==> src/rtl/dtmr_ctrl_if.sv <==
// Voter-side signal bundle for the dynamic-TMR mode controller.
// slave = controller side, master = voter / system side.
interface dtmr_ctrl_if;
  logic        tmr_req;
  logic [2:0]  fault;
  logic        state;
  logic [2:0]  copy_rst;
  logic        recovering;
  logic        err;
  logic [23:0] rec_cnt;

  modport slave  (input  tmr_req, fault,
                  output state, copy_rst, recovering, err, rec_cnt);
  modport master (output tmr_req, fault,
                  input  state, copy_rst, recovering, err, rec_cnt);
endinterface

==> src/rtl/dtmr_ctrl.sv <==
// Mode controller for the dynamic-TMR voter: self-check/request voting, fault filtering,
// per-copy scrub sequencing and sticky error. Define DTMR_STATS_EN for per-copy recovery counters.
module dtmr_ctrl #(
  parameter int unsigned CHECK_PERIOD = 1024,
  parameter int unsigned CHECK_LEN    = 64,
  parameter int unsigned FAULT_THRESH = 3,
  parameter int unsigned RECOVER_CYC  = 8
) (
  input  logic         clk,
  input  logic         rst,
  dtmr_ctrl_if.slave   bus
);

  localparam int unsigned NCOPY = 3;
  localparam int unsigned PW    = (CHECK_PERIOD > 1) ? $clog2(CHECK_PERIOD) : 1;
  localparam int unsigned WW    = (CHECK_LEN > 1)    ? $clog2(CHECK_LEN)    : 1;
  localparam int unsigned RW    = (RECOVER_CYC > 1)  ? $clog2(RECOVER_CYC)  : 1;
  localparam int unsigned FW    = $clog2(FAULT_THRESH + 1);
  localparam int unsigned IW    = 2;

  typedef enum logic [1:0] {S_IDLE, S_ACTIVE, S_RECOVER, S_ERROR} st_t;

  st_t              st;
  logic [PW-1:0]    period_cnt;
  logic [WW-1:0]    win_cnt;
  logic [RW-1:0]    rec_tmr;
  logic [FW-1:0]    cnt     [NCOPY];
  logic [FW-1:0]    cnt_inc [NCOPY];
  logic [NCOPY-1:0] fail;
  logic [IW-1:0]    fail_idx;
  logic [1:0]       n_fail;
  logic             any_cnt;
  logic             state_q;
  logic             recovering_q;
  logic             err_q;
  logic [NCOPY-1:0] copy_rst_q;

  // Next value of each consecutive-fault counter; failure is judged on this value.
  always_comb begin
    fail     = '0;
    fail_idx = '0;
    n_fail   = '0;
    any_cnt  = 1'b0;
    for (int i = 0; i < NCOPY; i++) begin
      cnt_inc[i] = '0;
      if (bus.fault[i])
        cnt_inc[i] = (cnt[i] >= FW'(FAULT_THRESH)) ? FW'(FAULT_THRESH) : cnt[i] + FW'(1);
      fail[i] = (cnt_inc[i] == FW'(FAULT_THRESH));
      if (fail[i]) begin
        n_fail   = n_fail + 2'd1;
        fail_idx = IW'(i);
      end
      if (cnt_inc[i] != '0) any_cnt = 1'b1;
    end
  end

  always_ff @(posedge clk) begin
    if (rst) begin
      st           <= S_IDLE;
      period_cnt   <= '0;
      win_cnt      <= '0;
      rec_tmr      <= '0;
      state_q      <= 1'b0;
      recovering_q <= 1'b0;
      err_q        <= 1'b0;
      copy_rst_q   <= '0;
      for (int i = 0; i < NCOPY; i++) cnt[i] <= '0;
    end else begin
      case (st)
        S_IDLE: begin
          if (bus.tmr_req || (period_cnt == PW'(CHECK_PERIOD - 1))) begin
            st         <= S_ACTIVE;
            period_cnt <= '0;
            win_cnt    <= WW'(CHECK_LEN - 1);
            state_q    <= 1'b1;
            for (int i = 0; i < NCOPY; i++) cnt[i] <= '0;
          end else begin
            period_cnt <= period_cnt + PW'(1);
          end
        end

        S_ACTIVE: begin
          for (int i = 0; i < NCOPY; i++) cnt[i] <= cnt_inc[i];
          if (n_fail >= 2'd2) begin
            st    <= S_ERROR;
            err_q <= 1'b1;
          end else if (n_fail == 2'd1) begin
            st           <= S_RECOVER;
            recovering_q <= 1'b1;
            copy_rst_q   <= NCOPY'(1) << fail_idx;
            rec_tmr      <= RW'(RECOVER_CYC - 1);
            for (int i = 0; i < NCOPY; i++) cnt[i] <= '0;
          end else if (win_cnt == '0) begin
            // Leave voting only once the request is gone and no copy is suspect.
            if (!bus.tmr_req && !any_cnt) begin
              st      <= S_IDLE;
              state_q <= 1'b0;
            end else begin
              win_cnt <= WW'(CHECK_LEN - 1);
            end
          end else begin
            win_cnt <= win_cnt - WW'(1);
          end
        end

        S_RECOVER: begin
          for (int i = 0; i < NCOPY; i++) cnt[i] <= '0;
          if (rec_tmr == '0) begin
            st           <= S_ACTIVE;
            recovering_q <= 1'b0;
            copy_rst_q   <= '0;
            win_cnt      <= WW'(CHECK_LEN - 1);
          end else begin
            rec_tmr <= rec_tmr - RW'(1);
          end
        end

        default: begin
          st           <= S_ERROR;
          state_q      <= 1'b1;
          err_q        <= 1'b1;
          recovering_q <= 1'b0;
          copy_rst_q   <= '0;
        end
      endcase
    end
  end

  assign bus.state      = state_q;
  assign bus.copy_rst   = copy_rst_q;
  assign bus.recovering = recovering_q;
  assign bus.err        = err_q;

`ifdef DTMR_STATS_EN
  logic [7:0] rec_q [NCOPY];
  logic       rec_enter;

  assign rec_enter = (st == S_ACTIVE) && (n_fail == 2'd1);

  // Saturating per-copy recovery counters, bumped on entry to RECOVER.
  always_ff @(posedge clk) begin
    if (rst) begin
      for (int i = 0; i < NCOPY; i++) rec_q[i] <= '0;
    end else if (rec_enter && (rec_q[fail_idx] != 8'hFF)) begin
      rec_q[fail_idx] <= rec_q[fail_idx] + 8'd1;
    end
  end

  assign bus.rec_cnt = {rec_q[2], rec_q[1], rec_q[0]};
`else
  assign bus.rec_cnt = '0;
`endif

endmodule

==> src/flat_wrapper.sv <==
// flat-port wrapper written by rule: the top's interface ports become plain ports
module dtmr_ctrl_flat 
#(
  parameter int unsigned CHECK_PERIOD = 1024,
  parameter int unsigned CHECK_LEN    = 64,
  parameter int unsigned FAULT_THRESH = 3,
  parameter int unsigned RECOVER_CYC  = 8
)
  (clk, rst, bus_tmr_req, bus_fault, bus_state, bus_copy_rst, bus_recovering, bus_err, bus_rec_cnt);
  dtmr_ctrl_if bus_i ();
  input  logic clk;
  input  logic rst;
  input wire logic [$bits(bus_i.tmr_req)-1:0] bus_tmr_req;
  input wire logic [$bits(bus_i.fault)-1:0] bus_fault;
  output wire logic [$bits(bus_i.state)-1:0] bus_state;
  output wire logic [$bits(bus_i.copy_rst)-1:0] bus_copy_rst;
  output wire logic [$bits(bus_i.recovering)-1:0] bus_recovering;
  output wire logic [$bits(bus_i.err)-1:0] bus_err;
  output wire logic [$bits(bus_i.rec_cnt)-1:0] bus_rec_cnt;
  assign bus_i.tmr_req = bus_tmr_req;
  assign bus_i.fault = bus_fault;
  assign bus_state = bus_i.state;
  assign bus_copy_rst = bus_i.copy_rst;
  assign bus_recovering = bus_i.recovering;
  assign bus_err = bus_i.err;
  assign bus_rec_cnt = bus_i.rec_cnt;
  dtmr_ctrl #(.CHECK_PERIOD(CHECK_PERIOD), .CHECK_LEN(CHECK_LEN), .FAULT_THRESH(FAULT_THRESH), .RECOVER_CYC(RECOVER_CYC)) u_core (.clk(clk), .rst(rst), .bus(bus_i));
endmodule
==> config.mk <==
export PLATFORM = ihp-sg13g2
export DESIGN_NAME = dtmr_ctrl_flat
export DESIGN_NICKNAME = d
export VERILOG_FILES = /design/src/rtl/dtmr_ctrl_if.sv /design/src/rtl/dtmr_ctrl.sv /design/src/flat_wrapper.sv
export SDC_FILE = /design/constraint.sdc
export NUM_CORES = 1
export LEC_CHECK = 0
export BUFFER_PORTS_ARGS = -buffer_cell sg13g2_buf_2
export CORE_MARGIN = 20
export CORE_UTILIZATION = 57
export CTS_CLUSTER_SIZE = 4
export DETAILED_ROUTE_END_ITERATION = 8
export GPL_TIMING_DRIVEN = 0
export PLACE_DENSITY = 0.82
export SYNTH_ARGS = -nofsm -noshare
export SYNTH_HDL_FRONTEND = slang
export SYNTH_SLANG_ARGS = --single-unit
==> constraint.sdc <==
create_clock -name clk -period 1.7 [get_ports clk]
set_clock_uncertainty 0.15 [all_clocks]
set_input_delay 0.17 -clock clk [delete_from_list [all_inputs] [get_ports clk]]
set_output_delay 0.17 -clock clk [all_outputs]
set_load 0.02 [all_outputs]
==> results list, run 1 <==
- Clock latency reported for the late side of the worst-skew pair: 220 ps
- Setup ws final: 136 ps
* Required time of the critical path: 1660 ps
* Total of cells resized after clock tree synthesis: 0
* RSZ-0062 raised after global routing: false
* # H-tree levels: 3
- Clock transition at the registers of the reported paths: 40 ps
- The total overflow left after global routing is 0.
- Largest vdd supply drop: 7950 µV
- The floorplan step set the die height to 119 µm.
* WP data arrival: 1520 ps
* Starting utilization of the core area: 60.0%
- Entering global routing, the biggest net connects 9 pins.
* I/O Pins: 36
- The die covers 14200 µm².
- Final hold analysis gives a worst-case slack of 27.7 ps.
- Number of hold-repair buffers added at the cts stage: 0
* Layout net count: 341
- In this run the power spent charging and discharging nets is 375 µW.
* Status: finished, final reports clean
- Total number of yosys warnings: 1
- Of the total power, the share spent switching nets is 21.1%.
* Combinational Power Share: 12.9%
* Number of well-tap cells placed: 0
- Cells after Synth: 248
- Across every metal layer, demand over resource in global routing totals 7.02%.
- Summed over all nets, wire length on Metal3 after detailed routing comes to 2840 µm.
- First DRT Iteration DRCs: 82
- Walking the worst path, the cells encountered are nand4_1 > nor3_2 > a21o_2 > buf_8 > buf_1 > nand2_1 > a22oi_1 > nor2_1.
- Setup violations remaining at the end of the flow were counted as 0.
- Counting flops and latches in the post-synthesis netlist gives 33.
* Mux contribution to synthesized area: 0%
- Postcts setup bufs: 0
- Type of the worst min-delay path: in2reg
* Share of power burned in registers: 64.1%
* Post-route DRC violation count: 0
* Xor-xnor portion of the synthesized cell area: 0.814%
* Antenna cell count: 0
- OpenSTA, run right after detailed placement, puts the worst setup slack at 110 ps.
- The floorplan step defined a core boundary enclosing 5950 µm².
- Internal power comes to 1400 µW.
- CP peak stage delay: 220 ps
- Number of max-fanout violations in the final report: 0
- Cell area power density: 412 nW/µm²
- Multi-input logic area: 1640 µm²
- Routed Metal2 length: 3640 µm
* Primary flip-flop cell chosen by synthesis mapping: sg13g2_dfrbpq_1
- The clock network burns 22.9% of the power.
- Clock tree synthesis inserted a total of 9 buffers.
- For this design, the sink count on the clock tree is 33.
- The number of global-route vias before repair is 1828.
- Final number of hold-violating endpoints: 0
- Sequential fraction of the synthesis area: 45.3%
* Category of the worst setup path launch point: flip-flop
* Die X-Extent: 119 µm
- STA classifies the critical path endpoint as a flip-flop.
* WL per Instance: 19.7 µm
- Area Growth Syn to Fin: 20.7%
* Max-Slew Margin vs Limit: 88.8%
* Post-route antenna net violation count: 0
- Final routed wirelength across all metal layers: 6690 µm
* Pin slew with the least headroom to its limit: 280 ps
- Vias per cell: 5.57
- Post-detailed-placement half-perimeter wirelength: 5190 µm
- The floorplan has 20 rows.
- Time the final worst path needs with I/O delays and setup: 1560 ps
- Compound-gate portion of the synthesized area: 21.7%
- By area, the combinational part of the netlist is dominated by simple AND/OR/NAND/NOR gates.
* Sum of negative setup slack: 0 ps
- Number of slew-limit violations in the final report: 0
- In the final layout, the share of cells above drive strength 1 is 8.24%.
- The first detailed-routing pass ran for 4 iterations.
- The first global-routing pass estimated 11000 µm of wire.
* Netlist area before placement: 3570 µm²
* Worst-path cell with the longest stage delay: sg13g2_dfrbpq_1
* Distinct cells, synth: 32
- The initial antenna violation count is 0.
* Routability Congestion: 0.491
* FMAX: 639 MHz
* Number of input and output port buffers inserted: 11
- Buffer cell driving the clock tree root: sg13g2_buf_4
- TritonCTS clock tree: done
- After layout, the worst path uses 92.0% of the clock period.
- # Max-Cap Violations: 0
- Registers take 1620 µm².
- In this run the static leakage power is 0.118 µW.
- Fill cells in the final layout number 301.
- Averaged over all synthesized cells, the footprint is 14.4 µm².
* Post-synthesis simple-gate area fraction: 23.5%
- Worst setup path class: reg2reg
* Maximum root-to-sink buffer count: 2
* Number of vias in the routed layout: 1893
* DR WL Metal4: 210 µm
- In this run the worst path has a maximum fanout of 8.
final timing paths:
path / slack [ps] / endpoint / start / cells after the start
setup reg to reg: 140 / u_core.cnt[0][2]$_SDFFE_PP0P_ / u_core.period_cnt[6]$_SDFFE_PP0P_ / 8
setup / recovery: 140 / u_core.cnt[0][2]$_SDFFE_PP0P_ / u_core.period_cnt[6]$_SDFFE_PP0P_ / 8
hold reg to reg: 150 / u_core.bus.err$_SDFFE_PP0P_ / u_core.bus.err$_SDFFE_PP0P_ / 2
hold / removal: 30 / u_core.cnt[0][4]$_SDFFE_PP0P_ / bus_fault[2] / 3
synthesized netlist by cell type, drive strengths merged, types with 2 or more instances:
cell type	count	share of area [%]
nor4	2	0.61
nand2	18	3.7
nand4	7	2.1
nand2b	7	1.8
or2	3	0.76
a22oi	13	4.0
or3	3	1.1
a21oi	32	8.3
nand3b	3	1.1
nand3	5	1.3
o21ai	25	6.4
nor3	7	2.0
a221oi	3	1.2
and2	3	0.76
a21o	5	1.9
buf	31	7.2
dfrbpq	33	45
nor2b	6	1.6
inv	7	1.1
nor2	29	6.0
metrics by stage:
step                      power [µW]  instance area [µm²]  std cells  utilization, %
after global routing            1860                 4310        340            72.4
after detailed placement        1370                 4130        322            69.3
final                           1780                 4310        340            72.4
after CTS                       1780                 4290        338            72.2
after global placement          1360                 4070        314            68.4
after floorplan                 1320                 3970        303               -
cell families after synthesis:
kind of cell / count (synthesis)
flip-flops: 33
AO/OA/AOI/OAI: 78
AND/OR/NAND/NOR: 95
XOR/XNOR: 2
other: 2
buffers and inverters: 38
worst max-delay path: cells and delay by family, from the launching register on:
kind,cells,cell delay (ps)
AO/OA/AOI/OAI,2,300
buffers and inverters,2,250
flip-flops,1,220
AND/OR/NAND/NOR,4,520
registers in the layout, summed over array words and instances, names as in the netlist:
| register | flops |
|---|---|
| u_core.bus.copy_rst | 3 |
| u_core.bus.err | 1 |
| u_core.bus.recovering | 1 |
| u_core.bus.state | 1 |
| u_core.cnt | 6 |
| u_core.period_cnt | 10 |
| u_core.rec_tmr | 3 |
| u_core.st | 2 |
| u_core.win_cnt | 6 |
power by group through the flow:
stage | clock [µW] | combinational (µW) | sequential (µW)
final | 407 | 230 | 1140
after global routing | 458 | 257 | 1140
after CTS | 420 | 223 | 1140
after detailed placement | 0 | 222 | 1150
after global placement | 0 | 212 | 1150
after floorplan | 0 | 171 | 1150
placed cells by master, fill, tap and decap left out, types with 11 or more instances in the layout:
cell             netlist  routed
sg13g2_a22oi_1        13      13
sg13g2_buf_2           0      11
sg13g2_nand2_1        18      18
sg13g2_tielo           1      24
sg13g2_dfrbpq_1       33      33
sg13g2_inv_1           7      14
sg13g2_tiehi           1      33
sg13g2_o21ai_1        25      25
sg13g2_a21oi_1        31      31
sg13g2_nor2_1         28      28
sg13g2_buf_1          29      39
final cells by class:
type | count | area share, %
clock inverters | 7 | 0.884
inverters | 7 | 0.884
plain buffers | 31 | 5.98
clock buffers | 9 | 3.03
multi-input cells | 175 | 38.1
repair buffers | 21 | 4.00
flip-flops and latches | 33 | 37.5
tie cells | 57 | 9.60
routing by layer:
layer	track usage (%)	up-vias	share of wire [%]
Metal5	0	-	0
Metal4	0	0	3.1
Metal3	10.6	46	42
Metal2	18.5	848	54
Metal1	-	999	-
(Power assumes the default switching activity.)
==> inputs of run 2 (changes only) <==
CAP_MARGIN = 20   (was default)
CORE_UTILIZATION = 60   (was 57)
PLACE_DENSITY = 0.86   (was 0.82)
clock period = 2 ns   (was 1.7 ns; I/O delays follow)
==> run 2 against run 1 <==
Clock power shrank 16%. Utilization grew 5.5 points. Worst setup slack gained 260 ps. Highest routed layer unchanged.
==> results list, run 2 (synthesis gave the netlist of run 1 again) <==
- The post-route netlist has 8.28% of its cells at a drive strength greater than 1.
* Tcrit/Tclk final: 80.0%
- FMAX: 625 MHz
* Most common cell after layout, fill and taps aside: sg13g2_buf_1
* Time the final worst path needs with I/O delays and setup: 1600 ps
- Vias per cell: 5.40
- The initial antenna violation count came to 0.
- Number of hold-repair buffers added at the cts stage: 0
* Layout net count: 339
* Multi-input logic area: 1640 µm²
- Number of flip-flops in the largest register: 10
- Setup repair after global routing left no endpoint under its margin.
* Cell area power density: 352 nW/µm²
- # Max-Cap Violations: 0
- Total number of clock tree sinks: 33
- Type of the worst min-delay path: in2reg
* WP data arrival: 1550 ps
- Part of the power in the clock network: 22.7%
- Post-route antenna net violation count: 0
* Number of iterations in the first detailed-routing pass: 4
* Number of well-tap cells placed: 0
- Setup violations remaining at the end of the flow were counted as 0.
- In this run the deepest clock path goes through 2 buffers.
* Number of global-route vias before repair: 1852
- The total area inside the core boundary comes to 5520 µm².
- Number of max-fanout violations in the final report: 0
- Top layer used by detailed routing: Metal4
* Postcts setup bufs: 0
- Biggest registers after layout: u_core.period_cnt x10, u_core.cnt x6, u_core.win_cnt x6
* Setup ws final: 399 ps
* Type of destination of the critical path: flip-flop
* Sum of negative setup slack: 0 ps
- Largest vdd supply drop: 2790 µV
* Routed Metal2 length: 3730 µm
* Clock latency reported for the late side of the worst-skew pair: 220 ps
- Worst-path cell with the longest stage delay: sg13g2_dfrbpq_1
- Category of the worst setup path launch point: flip-flop
- DR WL Metal4: 256 µm
* CP peak stage delay: 240 ps
- Starting utilization of the core area: 64.7%
- Routability Congestion: 0.515
- Post-detailed-placement half-perimeter wirelength: 5320 µm
- Area Growth Syn to Fin: 20.3%
- Total buffers and inverters traversed by the critical path: 2
- The cell that appears most often on the critical path is sg13g2_nand2_1.
* Overflow left after global routing: 0
* First DRT Iteration DRCs: 124
* Die Area: 13700 µm²
- The first global-routing pass estimated 11100 µm of wire.
* DP Worst Slack: 431 ps
* Pin slew with the least headroom to its limit: 317 ps
* Final number of hold-violating endpoints: 0
- Dominant delay contributor by cell family on the critical path: simple AND/OR/NAND/NOR gates
- Die X-Extent: 117 µm
- Clock buffers created by TritonCTS: 9
* Most frequent cells in the layout: 37 x sg13g2_buf_1, 33 x sg13g2_dfrbpq_1, 33 x sg13g2_tiehi
- Buffer cell driving the clock tree root: sg13g2_buf_4
* Worst setup path class: reg2reg
* I/O Pins: 36
* Worst-path fanout max: 8
- Global routing consumed, over all layers together, 7.21% of the routing resources.
* Net Sw Frac: 21.2%
- Height of the die: 117 µm
- Max-Slew Margin vs Limit: 87.4%
- Design internal power: 1190 µW
- Clock-pin slew was measured on the worst setup and hold paths at 40 ps.
- The max-slew violation total from the final report is 0.
- Post-route DRC violation count: 0
- Final routed wirelength across all metal layers: 6840 µm
- Routed wire length on Metal3: 2850 µm
* Number of input and output port buffers inserted: 11
- In this run, post-CTS repair resized a total of 0 instances.
- Summed over all nets, the switching power comes to 320 µW.
- Cells along the critical path: nand2_1 > nor3_2 > a21o_2 > buf_8 > buf_1 > nand2_1 > a22oi_1 > nor2_1
- FILL cells: 264
* Placement row count: 19
- Registers take 1620 µm².
* Status: finished, final reports clean
- For this design the static power due to leakage is 0.0942 µW.
* Combinational Power Share: 13.2%
- Required time of the critical path: 1950 ps
- Dividing the detail-routed wire length by the instance count gives 20.2 µm.
- In this run, flip-flops and latches consume 64.1% of the power.
- The repair_antennas step left the layout with diodes totalling 0.
- Entering global routing, the biggest net connects 9 pins.
* Number of vias in the routed layout: 1824
* Top reg by flops: u_core.period_cnt
* TritonCTS clock tree: done
- # H-tree levels: 3
[run 2: worst register-to-register path: stages (launching register included)]
cell	delay [ps]
sg13g2_dfrbpq_1	240
sg13g2_nand2_1	130
sg13g2_nor3_2	230
sg13g2_a21o_2	190
sg13g2_buf_8	80
sg13g2_buf_1	180
sg13g2_nand2_1	130
sg13g2_a22oi_1	110
sg13g2_nor2_1	50
[run 2: metrics by stage]
step | utilization, % | cell area [µm²] | cells | hold WS [ps] | total power (µW)
2_1_floorplan | - | 3970 | 303 | 141 | 1120
3_3_place_gp | 73.8 | 4070 | 314 | 133 | 1160
3_5_place_dp | 74.8 | 4130 | 322 | 145 | 1170
4_1_cts | 77.9 | 4290 | 338 | 44.3 | 1510
5_1_grt | 77.9 | 4290 | 338 | 69.3 | 1580
6_report | 77.9 | 4290 | 338 | 57.6 | 1510
[run 2: power groups by stage]
stage / sequential [µW] / combinational, µW / clock (µW)
floorplan: 974 / 145 / 0
global placement: 977 / 182 / 0
detailed placement: 979 / 192 / 0
CTS: 969 / 193 / 349
global route: 972 / 222 / 382
finish: 969 / 199 / 343
[run 2: per-layer routing]
layer | vias up | track usage, %
Metal5 | - | 0
Metal4 | 0 | 0
Metal3 | 36 | 10.6
Metal2 | 795 | 19.4
Metal1 | 993 | -
[run 2: layout make-up]
class / instances / share of cell area (%)
multi-input combinational: 175 / 38.2
sequential: 33 / 37.6
tie: 57 / 9.63
buffer: 31 / 6.00
timing repair buffer: 19 / 3.68
clock buffer: 9 / 3.04
clock inverter: 7 / 0.887
inverter: 7 / 0.887
[run 2: final timing paths]
path                                                   startpoint                       endpoint  slack, ps  cells past startpoint
worst max register to register  u_core.period_cnt[0]$_SDFFE_PP0P_  u_core.cnt[0][4]$_SDFFE_PP0P_        400                      8
worst min-delay path                                 bus_fault[0]  u_core.cnt[0][0]$_SDFFE_PP0P_         60                      3
worst max-delay path            u_core.period_cnt[0]$_SDFFE_PP0P_  u_core.cnt[0][4]$_SDFFE_PP0P_        400                      8
worst min register to register        u_core.bus.err$_SDFFE_PP0P_    u_core.bus.err$_SDFFE_PP0P_        150                      2
==> inputs of run 3 (changes only) <==
CORE_UTILIZATION = 57   (was 60)
PLACE_DENSITY = 0.82   (was 0.86)
clock period = 1.53 ns   (was 2 ns; I/O delays follow)
==> run 3 against run 2 <==
Worst setup slack got worse by 350 ps. Critical path type unchanged. Maximum frequency is 8.2% higher. Combinational power increased by 34%. First-iteration DRC count decreased by 35%. Global-route usage is 0.17 points lower. Utilization fell by 4.4 points. Largest power group unchanged.
==> results list, run 3 (synthesis gave the netlist of run 1 again) <==
- For this run, the detailed router's first-pass iteration total came to 4.
- WP data arrival: 1440 ps
- After detailed routing, the number of vias per cell comes to 5.59.
* Die X-Extent: 119 µm
* Post-detailed-placement cell area: 4130 µm²
- Placement row count: 20
- Most common cell after layout, fill and taps aside: sg13g2_buf_1
- Metal4 routing resource usage after global routing: 0%
* Cell area power density: 455 nW/µm²
* Final routed wirelength across all metal layers: 6860 µm
- Clock transition at the registers of the reported paths: 40 ps
- The max-slew violation total from the final report was 0.
- Top reg by flops: u_core.period_cnt
- After the last flow step, the layout net total stands at 346.
- Category of the worst setup path launch point: flip-flop
- Number of instances in the placed design: 322
- Maximum number of pins on one net before global-route repair: 9
* Most frequent cells in the layout: 39 x sg13g2_buf_1, 33 x sg13g2_dfrbpq_1, 33 x sg13g2_tiehi
- The largest registers in the layout are u_core.period_cnt x10, u_core.cnt x6, u_core.win_cnt x6.
- The worst path in the final design needs a cycle of 1480 ps, including I/O delays and setup.
* WL per Instance: 19.9 µm
- Based on the critical path, the design can be clocked at up to 676 MHz.
* Die Area: 14200 µm²
- The tightest min-delay check is of the in2reg type.
* Antenna cell count: 0
- In the finished design, the share of the clock period the worst path needs comes to 96.7%.
- The analysis attributes to cell leakage a power of 0.115 µW.
- Of the cells placed in the final design, the portion with a size suffix greater than 1 is 9.57%.
* Wire length of the first global-routing pass: 11000 µm
- During I/O placement, the number of pins put on the boundary was 36.
* # H-tree levels: 3
* CORE AREA: 5950 µm²
- Busiest layer in global routing: Metal2
* Number of failing setup endpoints in the final timing report: 0
- Starting utilization of the core area: 60.0%
* Clock latency reported for the late side of the worst-skew pair: 230 ps
- Buffers placed on the I/O ports in this run total 11.
- Global routing used 18.6% of the available Metal2 tracks.
- Global routing consumed, over all layers together, 7.04% of the routing resources.
- Counting along the longest clock path gives a buffer depth of 2.
* Post-route antenna net violation count: 0
- Area Growth Syn to Fin: 22.5%
- Clock buffers created by TritonCTS: 9
- GR Metal3 Demand/Resource: 10.6%
- Tracing the worst setup path back leads to its startpoint at u_core.st[0]$_SDFFE_PP0P_.
* Worst setup path class: reg2reg
- At the pin with the least slew margin, the transition time is 301 ps.
- Worst Min Path Start: bus_fault[0]
- Required time of the critical path: 1490 ps
- The detailed router placed 1928 vias in this run.
- In this run the tightest slew margin relative to its limit is 88.0%.
* Routability Congestion: 0.491
- Of all nets on the critical path, the largest fanout is 8.
- Total number of clock tree sinks: 33
* Number of global-route vias before repair: 1839
- The initial antenna violation count was 0.
- The register with the most flip-flops in the layout has 10 of them.
- TritonCTS built the clock tree.
- In this run the vertical extent of the chip is 119 µm.
- Post-detailed-placement half-perimeter wirelength: 5190 µm
- Across the VDD grid, the largest voltage drop is 8890 µV.
- The max-fanout violation count is 0.
* # Max-Cap Violations: 0
* First DRT Iteration DRCs: 81
- In this run the clock root is driven by a sg13g2_buf_4.
- Number of well-tap cells placed: 0
- Summing all non-filler instances in the final layout gives an area of 4370 µm².
- The run finished with clean final reports.
- Startpoint of the most critical register-to-register path: u_core.st[0]$_SDFFE_PP0P_
- Type of destination of the critical path: flip-flop
* Overflow left after global routing: 0
- Final number of hold-violating endpoints: 0
- Once layout is complete, the cells apart from fillers number 345.
- In the routed design, unresolved DRC markers number 0.
run 3: cell count changes in the layout (fill, tap and decap cells not counted), sizes merged:
cell	before	now
buf	59	65
dlygate4sd3	0	1
run 3: cell type report:
class                           instances  area [µm²]
Buffer                                 31         258
Clock buffer                            9         131
Clock inverter                          7        38.1
Fill cell                             297        1580
Inverter                                7        38.1
Multi-Input combinational cell        175        1650
Sequential cell                        33        1620
Tie cell                               57         414
Timing Repair Buffer                   26         230
run 3: what timing repair did:
item                                    in CTS  in global routing
setup buffers                                1                  5
resized for setup                            1                  3
hold buffers                                 1                  0
pin swaps                                    1                  2
endpoints found under the setup margin       5                 14
cloned                                       0                  0
hold endpoints to repair                     1                  0
run 3: critical path, cell delays in order, from the launching register on:
cell	delay (ps)
sg13g2_dfrbpq_1	200
sg13g2_buf_8	90
sg13g2_nor2b_2	150
sg13g2_and2_1	130
sg13g2_nand4_1	290
sg13g2_nor3_1	170
sg13g2_nor2_1	70
sg13g2_a21o_1	120
run 3: worst paths after layout:
check / endpoint / slack, ps / cells past startpoint
max: u_core.win_cnt[2]$_SDFFE_PP0P_ / 50 / 7
min: u_core.cnt[0][0]$_SDFFE_PP0P_ / 30 / 3
max reg2reg: u_core.win_cnt[2]$_SDFFE_PP0P_ / 50 / 7
min reg2reg: u_core.bus.err$_SDFFE_PP0P_ / 150 / 2
run 3: layer usage:
metal   routed length, µm  share of wire [%]
Metal5                  0                  0
Metal4                360                5.2
Metal3               2920                 43
Metal2               3580                 52
run 3: power breakdown:
| group | switching [µW] | internal [µW] |
|---|---|---|
| sequential | 32.4 | 1230 |
| combinational | 165 | 102 |
| clock | 226 | 229 |
run 3: through the flow:
| step | power [µW] | setup TNS [ps] | setup slack, ps | hold WS [ps] | util (%) |
|---|---|---|---|---|---|
| final | 1990 | 0 | 51.2 | 25.4 | 73.4 |
| after detailed placement | 1530 | -167 | -59.7 | 140 | 69.3 |
| after floorplan | 1460 | 0 | 223 | 117 | - |
| after global routing | 2080 | -17.8 | -17.8 | 21.4 | 73.4 |
| after global placement | 1520 | 0 | 51.3 | 138 | 68.4 |
| after CTS | 1980 | 0 | 32.0 | 5.00 | 72.6 |
